**config.mk**
```make
export PLATFORM = ihp-sg13g2
export DESIGN_NAME = rom_download_buffer
export DESIGN_NICKNAME = d
export VERILOG_FILES = /design/src/rtl/rom_download_buffer.sv
export SDC_FILE = /design/constraint.sdc
export NUM_CORES = 1
export LEC_CHECK = 0
export BUFFER_PORTS_ARGS = -buffer_cell sg13g2_buf_2
export CORE_MARGIN = 18
export CORE_UTILIZATION = 25
export DETAILED_ROUTE_END_ITERATION = 8
export SYNTH_ARGS = -nofsm -noshare
export SYNTH_HDL_FRONTEND = slang
export SYNTH_SLANG_ARGS = --single-unit
```
**constraint.sdc**
```tcl
create_clock -name clk_48 -period 2.3 [get_ports clk_48]
set_clock_uncertainty 0.2 [all_clocks]
set_input_delay 0.23 -clock clk_48 [delete_from_list [all_inputs] [get_ports clk_48]]
set_output_delay 0.23 -clock clk_48 [all_outputs]
set_load 0.005 [all_outputs]
```
**src/rtl/rom_download_buffer.sv**
```systemverilog
// ioctl byte stream -> 16-bit little-endian word writes through a small FIFO.
// Optional ROM_CHECKSUM_EN adds a 16-bit running byte checksum output.
module rom_download_buffer #(
    parameter logic [7:0] ROM_INDEX  = 8'd0,
    parameter int         DEPTH_LOG2 = 2,
    parameter int         ADDR_W     = 24
) (
    input  logic              clk_48,
    input  logic              reset,
    input  logic              ioctl_download,
    input  logic [7:0]        ioctl_index,
    input  logic              ioctl_wr,
    input  logic [24:0]       ioctl_addr,
    input  logic [7:0]        ioctl_dout,
    output logic              ioctl_wait,
    output logic              mem_req,
    input  logic              mem_ack,
    output logic [ADDR_W-1:0] mem_addr,
    output logic [15:0]       mem_data,
    output logic [1:0]        mem_be,
    output logic              busy,
`ifdef ROM_CHECKSUM_EN
    output logic [15:0]       checksum,
`endif
    output logic              done
);

    localparam int DEPTH = 2 ** DEPTH_LOG2;
    localparam int CW    = DEPTH_LOG2 + 1;
    localparam int EW    = ADDR_W + 18;
    localparam logic [CW-1:0]         WAIT_TH = CW'(DEPTH - 2);
    localparam logic [DEPTH_LOG2-1:0] PTR_ONE = DEPTH_LOG2'(1);

    typedef enum logic [1:0] {S_IDLE, S_LOAD, S_FLUSH, S_DONE} state_t;

    state_t                r_state;
    logic                  r_busy;
    logic                  r_done;
    logic                  r_start_pend;
    logic                  r_req;
    logic                  r_wait;
    logic [EW-1:0]         r_fifo [DEPTH];
    logic [DEPTH_LOG2-1:0] r_wp;
    logic [DEPTH_LOG2-1:0] r_rp;
    logic [CW-1:0]         r_count;
    logic [7:0]            r_lo;
    logic                  r_lov;
    logic [ADDR_W-1:0]     r_pa;

    logic                  w_start;
    logic                  w_accept;
    logic                  w_flush;
    logic                  w_pop;
    logic [ADDR_W-1:0]     w_waddr;
    logic [1:0]            w_npush;
    logic [EW-1:0]         w_e0;
    logic [EW-1:0]         w_e1;
    logic [EW-1:0]         w_pend;
    logic [EW-1:0]         w_head;
    logic [7:0]            w_lo_nxt;
    logic                  w_lov_nxt;
    logic [ADDR_W-1:0]     w_pa_nxt;
    logic [CW-1:0]         w_cnt_nxt;

    assign w_start   = ioctl_download && (ioctl_index == ROM_INDEX);
    assign w_accept  = ioctl_wr && w_start;
    assign w_flush   = (r_state == S_LOAD) && !ioctl_download;
    assign w_pop     = r_req && mem_ack;
    assign w_waddr   = ioctl_addr[ADDR_W:1];
    assign w_pend    = {r_pa, 8'h00, r_lo, 2'b01};
    assign w_cnt_nxt = r_count + CW'(w_npush) - CW'(w_pop);
    assign w_head    = r_fifo[r_rp];

    // A pending low byte that cannot pair is always pushed ahead of new data.
    always_comb begin
        w_npush   = 2'd0;
        w_e0      = '0;
        w_e1      = '0;
        w_lo_nxt  = r_lo;
        w_lov_nxt = r_lov;
        w_pa_nxt  = r_pa;
        if (w_accept && !ioctl_addr[0]) begin
            if (r_lov) begin
                w_npush = 2'd1;
                w_e0    = w_pend;
            end
            w_lo_nxt  = ioctl_dout;
            w_lov_nxt = 1'b1;
            w_pa_nxt  = w_waddr;
        end else if (w_accept) begin
            w_lov_nxt = 1'b0;
            if (r_lov && (r_pa == w_waddr)) begin
                w_npush = 2'd1;
                w_e0    = {w_waddr, ioctl_dout, r_lo, 2'b11};
            end else if (r_lov) begin
                w_npush = 2'd2;
                w_e0    = w_pend;
                w_e1    = {w_waddr, ioctl_dout, 8'h00, 2'b10};
            end else begin
                w_npush = 2'd1;
                w_e0    = {w_waddr, ioctl_dout, 8'h00, 2'b10};
            end
        end else if (w_flush && r_lov) begin
            w_npush   = 2'd1;
            w_e0      = w_pend;
            w_lov_nxt = 1'b0;
        end
    end

    always_ff @(posedge clk_48) begin
        if (w_npush != 2'd0) r_fifo[r_wp] <= w_e0;
        if (w_npush == 2'd2) r_fifo[r_wp + PTR_ONE] <= w_e1;
    end

    always_ff @(posedge clk_48) begin
        if (reset) begin
            r_wp    <= '0;
            r_rp    <= '0;
            r_count <= '0;
            r_lo    <= '0;
            r_lov   <= 1'b0;
            r_pa    <= '0;
            r_wait  <= 1'b0;
            r_req   <= 1'b0;
        end else begin
            r_wp    <= r_wp + DEPTH_LOG2'(w_npush);
            r_rp    <= r_rp + DEPTH_LOG2'(w_pop);
            r_count <= w_cnt_nxt;
            r_lo    <= w_lo_nxt;
            r_lov   <= w_lov_nxt;
            r_pa    <= w_pa_nxt;
            r_wait  <= (w_cnt_nxt >= WAIT_TH);
            if (w_pop)
                r_req <= 1'b0;
            else if (r_count != '0)
                r_req <= 1'b1;
        end
    end

    always_ff @(posedge clk_48) begin
        if (reset) begin
            r_state      <= S_IDLE;
            r_busy       <= 1'b0;
            r_done       <= 1'b0;
            r_start_pend <= 1'b0;
        end else begin
            r_done <= 1'b0;
            unique case (r_state)
                S_IDLE: if (w_start) begin
                    r_state <= S_LOAD;
                    r_busy  <= 1'b1;
                end
                S_LOAD: if (!ioctl_download) r_state <= S_FLUSH;
                S_FLUSH: begin
                    if (w_start) r_start_pend <= 1'b1;
                    if (w_cnt_nxt == '0) begin
                        r_state <= S_DONE;
                        r_busy  <= 1'b0;
                        r_done  <= 1'b1;
                    end
                end
                S_DONE: if (r_start_pend || w_start) begin
                    r_state      <= S_LOAD;
                    r_busy       <= 1'b1;
                    r_start_pend <= 1'b0;
                end else begin
                    r_state <= S_IDLE;
                end
                default: r_state <= S_IDLE;
            endcase
        end
    end

`ifdef ROM_CHECKSUM_EN
    logic [15:0] r_sum;

    always_ff @(posedge clk_48) begin
        if (reset)
            r_sum <= '0;
        else if ((r_state == S_IDLE) && w_start)
            r_sum <= w_accept ? {8'h00, ioctl_dout} : 16'h0000;
        else if (w_accept)
            r_sum <= r_sum + {8'h00, ioctl_dout};
    end

    assign checksum = r_sum;
`endif

    generate
        if (ADDR_W < 24) begin : g_hi_addr
            logic w_unused_hi;
            assign w_unused_hi = ^ioctl_addr[24:ADDR_W+1];
        end
    endgenerate

    assign ioctl_wait = r_wait;
    assign mem_req    = r_req;
    assign {mem_addr, mem_data, mem_be} = r_req ? w_head : '0;
    assign busy       = r_busy;
    assign done       = r_done;

endmodule
```
# [After elaboration in Yosys (flattened, before gate mapping)]
# Memories as Yosys holds them, arrays and structs flattened. A register that Yosys moved wholly into a read port is not among the register bits.
# Cells that the tools add are included.
[totals] regBits=47 ram_bits=168 in_bits=46 output_inout_bits=46 elab_cells=90 memories=1
[memory_table] name="r_fifo" words=4 word_bits=42 read_ports=1 rd_ports_with_merged_regs=1 write_ports=2 line="42" text="logic [EW-1:0] r_fifo [DEPTH];"
[classes] addsub=5 n_lt_le_gt_ge=1 n_eq_ne=10 mux=37 bitwise_logic=1 n_reduce_logical=23
[op_table] operator="2-to-1 mux 42 bit" n=11
[op_table] operator="equality test 24 bit" n=1
[op_table] operator="2-to-1 mux 2 bit" n=8
[op_table] operator="2-to-1 mux 1 bit" n=15
[op_table] operator="inequality test 2 bit, second input constant" n=5
[op_table] operator="nonzero test 3 bit" n=3
[op_table] operator="logical NOT 8 bit" n=1
[op_table] operator="one-hot mux 2 bit (4 select lines)" n=1
[op_table] operator="logical AND 1 bit" n=7
[op_table] operator="equality test 2 bit, second input constant" n=3
[op_table] operator="AND reduction 3 bit" n=2
[op_table] operator="AND reduction 4 bit" n=1
[op_table] operator="nonzero test 2 bit" n=2
[op_table] operator="OR reduction 2 bit" n=2
[op_table] operator="adder 3 x 2 -> 3 bit" n=1
[op_table] operator=">= comparator 3 x 2 -> 1 bit, second input constant" n=1
[op_table] operator="logical NOT 3 bit" n=1
[op_table] operator="one-hot mux 1 bit (3 select lines)" n=1
[op_table] operator="subtractor 3 x 1 -> 3 bit" n=1
[op_table] operator="adder 2 x 1 -> 2 bit" n=1
[op_table] operator="adder 2 x 1 -> 2 bit, second input constant" n=1
[op_table] operator="adder 2 bit" n=1
[op_table] operator="equality test 2 x 1 -> 1 bit, second input constant" n=1
[op_table] operator="logical NOT 1 bit" n=2
[op_table] operator="other kinds (4)" n=4

# [Longest topological paths before layout]
# Gate-level depths: netlist of the first run.
[logic_depth] word_depth=11 ltp_mapped=12 ltp_nobuf=7

# [Worst setup path before layout of the first run]
# OpenSTA, ideal clock, no wires.
[synth_timing] path_type="input -> register" startpoint="in ioctl_addr[23]" endpoint="mem r_fifo[3][32] (netlist bit)" setup_time_ns=0.121 t_arrival_ns=1.455 required_ns=1.979 setup_slack_ns=0.524 path_stages=12 n_path_buf=5 path_cell_list="buf_2 xnor2_1 nand4_1 nor4_1 buf_2 a21oi_2 buf_8 and2_1 buf_2 buf_4 a221oi_1 inv_1"
[synth_rtl] element="from (decl)" line="13" text="input logic [24:0] ioctl_addr,"
[synth_rtl] element="to (decl)" line="42"

==> impl_metrics.json, run 1 <==
{
  "path_cells": "dlygate4sd3_1, buf_2, xnor2_1, nand4_1, nor4_2, buf_2, a21oi_2, buf_1, a22oi_1, buf_8, buf_1, a221oi_1, inv_1",
  "io_buffer_count": 91,
  "p_total_mw": 9.165,
  "fp.dieArea_mm2": 0.1071,
  "vias": 9493,
  "nWellTaps": 0,
  "dr.max_layer_used": "Metal4",
  "crit_family": "buffers and inverters",
  "routed_wl_um": 48040,
  "timing.setup.tns_ns": 0,
  "worst_pin_slew_ns": 0.3991,
  "seq_area_frac_synth_pct": 49.65,
  "tritoncts": "done",
  "wl_metal3_um": 22000,
  "regToRegSetupSlack_ns": 0.32,
  "drc": 0,
  "required_ns": 2.23,
  "min_path_cells": 3,
  "slew_headroom_pct": 84.08,
  "drtIter0Drc": 547,
  "synth_warnings": 1,
  "std_cell_rows": 76,
  "grt_pass1_wl_um": 72660,
  "crit_fanout": 8,
  "coreArea_mm2": 0.08356,
  "path_class": "input pin to flip-flop",
  "htree_levels": 2,
  "hold_path_class": "input pin to flip-flop",
  "netlist_area_mm2": 0.02122,
  "drv_fanout": 0,
  "synth_seq_cells": 215,
  "pwr-share-comb_pct": 8.6,
  "fill_cells": 5512,
  "p_int_mw": 7.647,
  "finalCritPeriodShare_pct": 95.88,
  "crit_buf_inv": 7,
  "dp_hpwl_um": 36980,
  "avgSynthCellArea_um2": 17.52,
  "wl_metal4_um": 1460,
  "grt_pass1_vias": 9912,
  "clock_latency_ns": 0.25,
  "numClockSinks": 215,
  "cts_buffers": 32,
  "worstHoldStart": "ioctl_addr[23]",
  "p_clk_share_pct": 35.1,
  "critPathMaxStageDelay_ns": 0.36,
  "nNetsFinal": 1619,
  "clock_path_buffers": 3,
  "holdPathEnd": "r_pa[22]$_SDFFE_PP0P_",
  "path_clk_slew_ns": 0.03,
  "areaGrowthSynthToFinish_pct": 18.24,
  "avgRoutedWirePerCell_um": 30.54,
  "synth_cells": 1211,
  "p_leak_nw": 3771,
  "status": "finished clean",
  "p_seq_share_pct": 56.2,
  "finalMaxSlewViolations": 0,
  "critPathCaptureType": "flip-flop",
  "track_usage_pct": 5.738,
  "cp.depth": 13,
  "viasPerCell": 6.035,
  "root_buffer": "buf_16",
  "insertedDiodeCount": 0,
  "drive_above_1_share_pct": 12.14,
  "die_h_um": 327.3,
  "finalHoldViolations": 0,
  "cp_slowest_cell": "dlygate4sd3_1",
  "grt_max_degree": 9,
  "ant_nets": 0,
  "max_freq_mhz": 453.5,
  "crit_arrival_ns": 2.14,
  "swShare_pct": 16.52,
  "synth_cell_types": 38,
  "io-pin-count": 92,
  "die_x_um": 327.3,
  "reg2reg_to": "r_fifo[3][33]$_DFFE_PP_",
  "start_util_pct": 25.39,
  "holdWs_ns": 0.02353,
  "peakVddDrop_v": 0.02666,
  "period_needed_ns": 2.205,
  "setup_viol": 0,
  "antenna_found_initial": 0,
  "fin_util_pct": 30.02,
  "drv_cap": 0,
  "p_switching_mw": 1.514,
  "wirelength_metal2_um": 24580,
  "start_kind": "input pin",
  "gp_congestion": 0.4815,
  "rr_startpoint": "r_pa[5]$_SDFFE_PP0P_",
  "p_per_area_mw_per_mm2": 365.3,
  "grt_overflow_total": 0,
  "dr.pass1.iters": 5,
  "rr_worst_depth": 11
}
cells in the mapped netlist:
| cell type | n | area share, % |
|---|---|---|
| buf_2 | 34 | 1.5 |
| xor2_1 | 3 | 0.21 |
| a22oi_1 | 29 | 1.5 |
| nor2b_2 | 2 | 0.12 |
| nand2b_1 | 1 | 0.043 |
| and3_1 | 2 | 0.12 |
| or4_1 | 1 | 0.068 |
| mux2_1 | 3 | 0.26 |
| tiehi | 1 | 0.034 |
| nor3_1 | 8 | 0.34 |
| a21oi_1 | 74 | 3.2 |
| mux4_1 | 42 | 7.5 |
| inv_1 | 112 | 2.9 |
| dfrbpq_1 | 215 | 50 |
| xnor2_1 | 27 | 1.8 |
| nand3b_1 | 1 | 0.060 |
| buf_16 | 1 | 0.21 |
| nor4_2 | 2 | 0.21 |
| buf_4 | 36 | 2.5 |
| o21ai_1 | 46 | 2.0 |
| and2_1 | 54 | 2.3 |
| a221oi_1 | 102 | 7.0 |
| nor2_2 | 1 | 0.051 |
| nor2_1 | 167 | 5.7 |
| inv_2 | 1 | 0.034 |
| or2_1 | 3 | 0.13 |
| buf_8 | 20 | 2.2 |
| and4_1 | 3 | 0.21 |
| a21o_1 | 3 | 0.18 |
| nor2b_1 | 3 | 0.13 |
| nand4_1 | 13 | 0.67 |
| or3_1 | 2 | 0.12 |
| nand3_1 | 18 | 0.77 |
| or2_2 | 1 | 0.051 |
| a21oi_2 | 2 | 0.14 |
| nor4_1 | 6 | 0.31 |
| buf_1 | 40 | 1.4 |
| nand2_1 | 132 | 4.5 |
layout make-up:
class | instances | area [µm²] | share of cell area [%]
clock buffer | 33 | 1497 | 5.967
clock inverter | 1 | 5.443 | 0.02170
inverter | 113 | 616.9 | 2.459
multi-input combinational | 751 | 8435 | 33.63
sequential | 215 | 10530 | 41.99
tie | 215 | 1560 | 6.220
timing repair buffer | 245 | 2439 | 9.721
per-layer routing:
layer	GRT usage (%)	vias to the layer above
Metal1	-	4888
Metal3	9.523	252
Metal5	0	-
Metal4	0.1627	0
Metal2	13.68	4353
through the flow:
stage,setup WS [ns],cell area [µm²],instances
CTS,0.004575,25070,1573
floorplan,0.5242,22770,1425
finish,0.09469,25090,1573
global route,-0.03775,25090,1573
detailed placement,0.07763,23390,1528
global placement,0.1186,23390,1528
layout by cell type, fill, tap and decap left out, types with 5 or more instances in the layout:
cell type,instances
a21oi_1,74
dfrbpq_1,215
xnor2_1,27
a22oi_1,29
nor4_1,5
buf_8,14
tiehi,215
nor2_1,167
inv_1,113
buf_2,115
o21ai_1,46
buf_4,17
mux4_1,42
nand2_1,132
buf_16,33
a221oi_1,102
nand3_1,18
and2_1,52
nor3_1,8
nand4_1,13
dlygate4sd3_1,11
buf_1,88
repair_timing:
item	4_1_cts	5_1_grt
hold buffers	11	0
endpoints found under the hold margin	15	0
endpoints found under the setup margin	0	137
gates resized for setup	0	5
setup buffers	0	0
cells by family after synthesis:
kind of cell,count (synthesis),share of synthesized area (%)
AND/OR/NAND/NOR,420,15.92
AO/OA/AOI/OAI,256,13.91
buffers and inverters,244,10.63
flip-flops,215,49.65
multiplexers,45,7.800
XOR/XNOR,30,2.053
other,1,0.03421
flip-flops by register name (all words and copies together) (netlist names):
register,flops
r_count,3
busy,1
r_pa,24
r_lov,1
r_rp,2
done,1
r_state,2
r_lo,8
r_fifo,168
r_start_pend,1
r_wp,2
ioctl_wait,1
mem_req,1
how the worst max path moves through the flow:
stage | startpoint | endpoint | slack (ns)
3_3_place_gp | ioctl_addr[19] | r_fifo[1][36]$_DFFE_PP_ | 0.12
3_5_place_dp | ioctl_addr[19] | r_fifo[1][26]$_DFFE_PP_ | 0.08
5_1_grt | ioctl_addr[10] | r_fifo[2][34]$_DFFE_PP_ | -0.04
2_1_floorplan | ioctl_addr[23] | r_fifo[3][32]$_DFFE_PP_ | 0.52
6_report | ioctl_addr[10] | r_fifo[3][33]$_DFFE_PP_ | 0.09
4_1_cts | ioctl_addr[20] | r_fifo[1][26]$_DFFE_PP_ | 0.005
worst register-to-register path: stages, from the launching register on:
cell,delay [ns]
dfrbpq_1,0.21
xnor2_1,0.12
nand4_1,0.22
nor4_2,0.21
buf_2,0.15
a21oi_2,0.10
buf_1,0.11
a22oi_1,0.16
buf_8,0.15
buf_1,0.11
a221oi_1,0.08
inv_1,0.05
power groups by stage:
| stage | clock (mW) | combinational [mW] | sequential [mW] |
|---|---|---|---|
| 5_1_grt | 3.39 | 0.853 | 5.16 |
| 3_3_place_gp | 0 | 0.776 | 5.20 |
| 3_5_place_dp | 0 | 0.781 | 5.20 |
| 6_report | 3.22 | 0.791 | 5.15 |
| 4_1_cts | 3.25 | 0.795 | 5.16 |
| 2_1_floorplan | 0 | 0.649 | 5.17 |
Note: power is estimated with default switching activity, not from simulation.
==> inputs of run 2 (changes only) <==
--- a/config.mk
+++ b/config.mk
@@ -7,7 +7,7 @@
 export LEC_CHECK = 0
 export BUFFER_PORTS_ARGS = -buffer_cell sg13g2_buf_2
 export CORE_MARGIN = 18
-export CORE_UTILIZATION = 25
+export CORE_UTILIZATION = 35
 export DETAILED_ROUTE_END_ITERATION = 8
 export SYNTH_ARGS = -nofsm -noshare
 export SYNTH_HDL_FRONTEND = slang
==> impl_metrics.json, run 2 (synthesis results as in run 1) <==
{
  "htree_levels": 2,
  "clock_path_buffers": 3,
  "cts_buffers": 32,
  "busiest_layer": "Metal2",
  "worstHoldStart": "ioctl_download",
  "ant_nets": 0,
  "viasPerCell": 6.006,
  "clock_latency_ns": 0.31,
  "finalHoldViolations": 0,
  "fp.dieArea_mm2": 0.07964,
  "setup_viol": 0,
  "drtIter0Drc": 473,
  "rsz0062_at_grt": "false",
  "pwr-share-comb_pct": 9.1,
  "max_freq_mhz": 455.5,
  "insertedDiodeCount": 0,
  "slew_headroom_pct": 84.62,
  "path_clk_slew_ns": 0.03,
  "antenna_found_initial": 0,
  "metal3_usage_pct": 12.40,
  "required_ns": 2.28,
  "drv_cap": 0,
  "p_seq_share_pct": 57.4,
  "holdPathEnd": "r_state[0]$_SDFFE_PP0P_",
  "dr.pass1.iters": 5,
  "path_cells": "dlygate4sd3_1, buf_2, xnor2_1, nand4_1, nor2_1, a21oi_2, buf_1, a22oi_1, buf_8, buf_8, a221oi_1, inv_1",
  "period_needed_ns": 2.195,
  "grt_overflow_total": 0,
  "coreArea_mm2": 0.05945,
  "areaGrowthSynthToFinish_pct": 19.65,
  "metal2_usage_pct": 18.53,
  "p_per_area_mw_per_mm2": 354.4,
  "fin_util_pct": 42.70,
  "min_path_cells": 5,
  "hold_path_class": "input pin to flip-flop",
  "p_int_mw": 7.502,
  "largest_reg_flops": 168,
  "status": "finished clean",
  "finalMaxSlewViolations": 0,
  "track_usage_pct": 7.623,
  "io_buffer_count": 91,
  "drv_fanout": 0,
  "path_class": "input pin to flip-flop",
  "rr_startpoint": "r_pa[18]$_SDFFE_PP0P_",
  "p_clk_share_pct": 33.5,
  "io-pin-count": 92,
  "tritoncts": "done",
  "p_leak_nw": 2258,
  "p_switching_mw": 1.492,
  "start_util_pct": 35.68,
  "drive_above_1_share_pct": 12.64,
  "start_kind": "input pin",
  "timing.setup.tns_ns": 0,
  "reg2reg_to": "r_fifo[3][30]$_DFFE_PP_",
  "reg_top3": "r_fifo: 168 flops, r_pa: 24 flops, r_lo: 8 flops",
  "worst_pin_slew_ns": 0.3857,
  "numClockSinks": 215,
  "root_buffer": "buf_8",
  "finalCritPeriodShare_pct": 95.46,
  "grt_max_degree": 9,
  "gp_congestion": 0.5004,
  "drc": 0,
  "grt_pass1_wl_um": 71750,
  "crit_fanout": 8,
  "crit_arrival_ns": 2.18,
  "regToRegSetupSlack_ns": 0.31,
  "dp_hpwl_um": 36010,
  "avgRoutedWirePerCell_um": 29.61,
  "grt_pass1_vias": 9802,
  "die_h_um": 282.2,
  "cp_slowest_cell": "dlygate4sd3_1",
  "rr_worst_depth": 11,
  "nWellTaps": 0,
  "die_x_um": 282.2,
  "nNetsFinal": 1636,
  "swShare_pct": 16.58,
  "final_cell_mix": "215 x dfrbpq_1, 215 x tiehi, 167 x nor2_1",
  "grtUsagemetal4_pct": 0.2157,
  "fill_cells": 3594,
  "critPathMaxStageDelay_ns": 0.37,
  "routed_wl_um": 47080,
  "top_register": "r_fifo",
  "vias": 9549,
  "critPathCaptureType": "flip-flop",
  "crit_top_cell": "buf_8",
  "peakVddDrop_v": 0.005318,
  "std_cell_rows": 64
}
[run 2: cell count changes in the layout (fill, tap and decap cells not counted)]
| cell | before | now |
|---|---|---|
| buf_4 | 17 | 14 |
| nor4_2 | 3 | 2 |
| buf_1 | 88 | 73 |
| buf_16 | 33 | 28 |
| nor4_1 | 5 | 6 |
| buf_2 | 115 | 122 |
| buf_8 | 14 | 26 |
| dlygate4sd3_1 | 11 | 32 |
[run 2: how the worst max path moves through the flow]
| stage | from | to | slack [ns] | cells after the start |
|---|---|---|---|---|
| floorplan | ioctl_addr[23] | r_fifo[3][32]$_DFFE_PP_ | 0.52 | 12 |
| global placement | ioctl_addr[23] | r_fifo[1][28]$_DFFE_PP_ | 0.16 | 10 |
| detailed placement | ioctl_index[1] | r_fifo[0][0]$_SDFFE_PP0P_ | 0.05 | 10 |
| CTS | ioctl_addr[23] | r_fifo[0][0]$_SDFFE_PP0P_ | 0.04 | 12 |
| global route | ioctl_addr[20] | r_fifo[0][31]$_DFFE_PP_ | 0.006 | 13 |
| finish | ioctl_addr[22] | r_fifo[3][30]$_DFFE_PP_ | 0.10 | 12 |
[run 2: metrics by stage]
| stage | setup WS, ns | hold slack (ns) | instance area (µm²) | instances | power [mW] |
|---|---|---|---|---|---|
| detailed placement | 0.05136 | 0.07835 | 23450 | 1522 | 5.994 |
| floorplan | 0.5242 | 0.06218 | 22770 | 1425 | 5.815 |
| CTS | 0.04409 | 0.02114 | 25370 | 1588 | 9.029 |
| global placement | 0.1555 | 0.07191 | 23440 | 1521 | 5.989 |
| global route | 0.006089 | 0.04713 | 25390 | 1590 | 9.227 |
| finish | 0.1045 | 0.04550 | 25390 | 1590 | 8.996 |
[run 2: what timing repair did]
| item | CTS | global route |
|---|---|---|
| setup buffers | 0 | 2 |
| endpoints found under the hold margin | 107 | 0 |
| endpoints found under the setup margin | 0 | 45 |
| gates resized for setup | 0 | 3 |
| hold buffers | 32 | 0 |
[run 2: power groups by stage]
| stage | combinational (mW) | sequential, mW | clock (mW) |
|---|---|---|---|
| 6_report | 0.819 | 5.16 | 3.01 |
| 3_3_place_gp | 0.779 | 5.21 | 0 |
| 2_1_floorplan | 0.649 | 5.17 | 0 |
| 5_1_grt | 0.882 | 5.17 | 3.18 |
| 3_5_place_dp | 0.784 | 5.21 | 0 |
| 4_1_cts | 0.820 | 5.17 | 3.04 |
[run 2: critical path: cells and delay by family]
family                    cells  cell delay [ns]
AOI/OAI and AO/OA             3             0.40
xor gates and xnor gates      1             0.15
and+or+nand+nor               2             0.45
buffers and inverters         6             0.93
[run 2: area by class of cell]
type / instances / area, µm² / share of cell area, %
Tie cell: 215 / 1560 / 6.147
Multi-Input combinational cell: 751 / 8424 / 33.19
Clock inverter: 1 / 5.443 / 0.02144
Timing Repair Buffer: 262 / 2858 / 11.26
Sequential cell: 215 / 10530 / 41.49
Inverter: 113 / 616.9 / 2.430
Clock buffer: 33 / 1388 / 5.468
[run 2: layer usage]
metal / wire, µm / vias up / share of wire [%]
Metal1: - / 4928 / -
Metal3: 21490 / 224 / 46
Metal4: 1450 / 0 / 3.1
Metal5: 0 / - / 0
Metal2: 24140 / 4397 / 51
==> inputs of run 3 (changes only) <==
--- a/config.mk
+++ b/config.mk
@@ -9,6 +9,7 @@
 export CORE_MARGIN = 18
 export CORE_UTILIZATION = 35
 export DETAILED_ROUTE_END_ITERATION = 8
+export PLACE_DENSITY = 0.6
 export SYNTH_ARGS = -nofsm -noshare
 export SYNTH_HDL_FRONTEND = slang
 export SYNTH_SLANG_ARGS = --single-unit
==> impl_metrics.json, run 3 (synthesis results as in run 1) <==
{
  "setup_viol": 0,
  "period_needed_ns": 2.216,
  "dr.pass1.iters": 4,
  "clock_latency_ns": 0.31,
  "status": "finished clean",
  "required_ns": 2.28,
  "busiest_layer": "Metal2",
  "cts_buffers": 32,
  "swShare_pct": 16.72,
  "avgRoutedWirePerCell_um": 29.32,
  "hold_path_class": "input pin to flip-flop",
  "top_register": "r_fifo",
  "start_kind": "input pin",
  "clock_path_buffers": 3,
  "regToRegSetupSlack_ns": 0.26,
  "crit_arrival_ns": 2.20,
  "worst_slack_ns": 0.08434,
  "grtUsagemetal4_pct": 0.02696,
  "htree_levels": 2,
  "holdPathEnd": "r_fifo[0][19]$_DFFE_PP_",
  "coreArea_mm2": 0.05945,
  "grt_pass1_vias": 9875,
  "p_leak_nw": 2257,
  "pwr-share-comb_pct": 9.0,
  "nWellTaps": 0,
  "critPathLaunch": "ioctl_addr[1]",
  "drive_above_1_share_pct": 12.15,
  "nNetsFinal": 1635,
  "rr_startpoint": "r_pa[1]$_SDFFE_PP0P_",
  "min_path_cells": 3,
  "root_buffer": "buf_8",
  "dp_slack_ns": 0.01794,
  "reg2reg_to": "r_fifo[2][37]$_DFFE_PP_",
  "ant_nets": 0,
  "rsz0062_at_grt": "false",
  "slew_headroom_pct": 84.86,
  "path_class": "input pin to flip-flop",
  "drc": 0,
  "die_x_um": 282.2,
  "peakVddDrop_v": 0.009069,
  "routed_wl_um": 46600,
  "timing.setup.tns_ns": 0,
  "p_seq_share_pct": 57.3,
  "antenna_found_initial": 0,
  "path_clk_slew_ns": 0.03,
  "reg_top3": "r_fifo: 168 flops, r_pa: 24 flops, r_lo: 8 flops",
  "finalCritPeriodShare_pct": 96.33,
  "insertedDiodeCount": 0,
  "io-pin-count": 92,
  "final_cell_mix": "215 x dfrbpq_1, 215 x tiehi, 167 x nor2_1",
  "viasPerCell": 5.958,
  "track_usage_pct": 7.556,
  "worst_pin_slew_ns": 0.3797,
  "rr_worst_depth": 11,
  "max_freq_mhz": 451.3,
  "grt_max_degree": 9,
  "drv_fanout": 0,
  "largest_reg_flops": 168,
  "p_clk_share_pct": 33.7,
  "start_util_pct": 35.68,
  "io_buffer_count": 91,
  "areaGrowthSynthToFinish_pct": 18.99,
  "drv_cap": 0,
  "dp_hpwl_um": 35200,
  "fp.dieArea_mm2": 0.07964,
  "p_int_mw": 7.493,
  "numClockSinks": 215,
  "p_switching_mw": 1.505,
  "finalHoldViolations": 0,
  "std_cell_rows": 64,
  "worstHoldStart": "ioctl_addr[2]",
  "p_per_area_mw_per_mm2": 356.5,
  "vias": 9467,
  "critPathCaptureType": "flip-flop",
  "grt_overflow_total": 0,
  "finalMaxSlewViolations": 0,
  "tritoncts": "done",
  "metal3_usage_pct": 12.73,
  "die_h_um": 282.2,
  "metal2_usage_pct": 17.99,
  "drtIter0Drc": 536,
  "gp_congestion": 0.4950,
  "crit_fanout": 7,
  "grt_pass1_wl_um": 71180
}
[run 3: final cells by class]
type / instances / area [µm²]
fill: 3630 / 34210
sequential: 215 / 10530
multi-input combinational: 751 / 8435
timing repair buffer: 261 / 2707
tie: 215 / 1560
clock buffer: 33 / 1388
inverter: 113 / 616.9
clock inverter: 1 / 5.443
[run 3: what timing repair did]
item	in CTS	in global routing
endpoints found under the setup margin	0	48
endpoints found under the hold margin	136	0
hold buffers	34	0
setup buffers	0	1
resized for setup	0	5
[run 3: layer usage]
metal,share of wire [%],routed length (µm),vias up
Metal1,-,-,4911
Metal3,47,21760,173
Metal2,51,23820,4377
Metal5,0.052,24,-
Metal4,2.1,986,6
[run 3: worst max-delay path by stage]
stage / end / slack (ns) / cells past startpoint
floorplan: r_fifo[3][32]$_DFFE_PP_ / 0.52 / 12
global placement: ioctl_wait$_SDFF_PP0_ / 0.08 / 10
detailed placement: ioctl_wait$_SDFF_PP0_ / 0.02 / 10
CTS: ioctl_wait$_SDFF_PP0_ / 0.02 / 11
global route: r_fifo[0][22]$_DFFE_PP_ / 0.001 / 13
finish: r_fifo[2][37]$_DFFE_PP_ / 0.08 / 13
[run 3: stage by stage]
step	std cells	utilization [%]	hold slack (ns)	area [µm²]	total power [mW]
floorplan	1425	-	0.06218	22770	5.815
detailed placement	1520	39.14	0.07706	23270	5.976
global route	1589	42.46	0.006386	25250	9.235
finish	1589	42.46	0.03138	25250	9.000
CTS	1588	42.41	0.002007	25220	9.033
global placement	1520	39.14	0.07160	23270	5.975
[run 3: critical path, stage by stage]
cell and delay, ns:
dlygate4sd3_1 0.36, buf_2 0.13, xnor2_1 0.10, nand4_1 0.22, nor4_2 0.18, buf_2 0.14, a21oi_2 0.10, buf_2 0.13
a22oi_1 0.21, buf_2 0.17, buf_8 0.10, a221oi_1 0.07, inv_1 0.05
[run 3: power groups by stage]
stage	logic (mW)	registers, mW	clock network (mW)
final	0.811	5.16	3.03
after global routing	0.876	5.16	3.20
after CTS	0.811	5.16	3.06
after detailed placement	0.772	5.20	0
after global placement	0.770	5.20	0
after floorplan	0.649	5.17	0
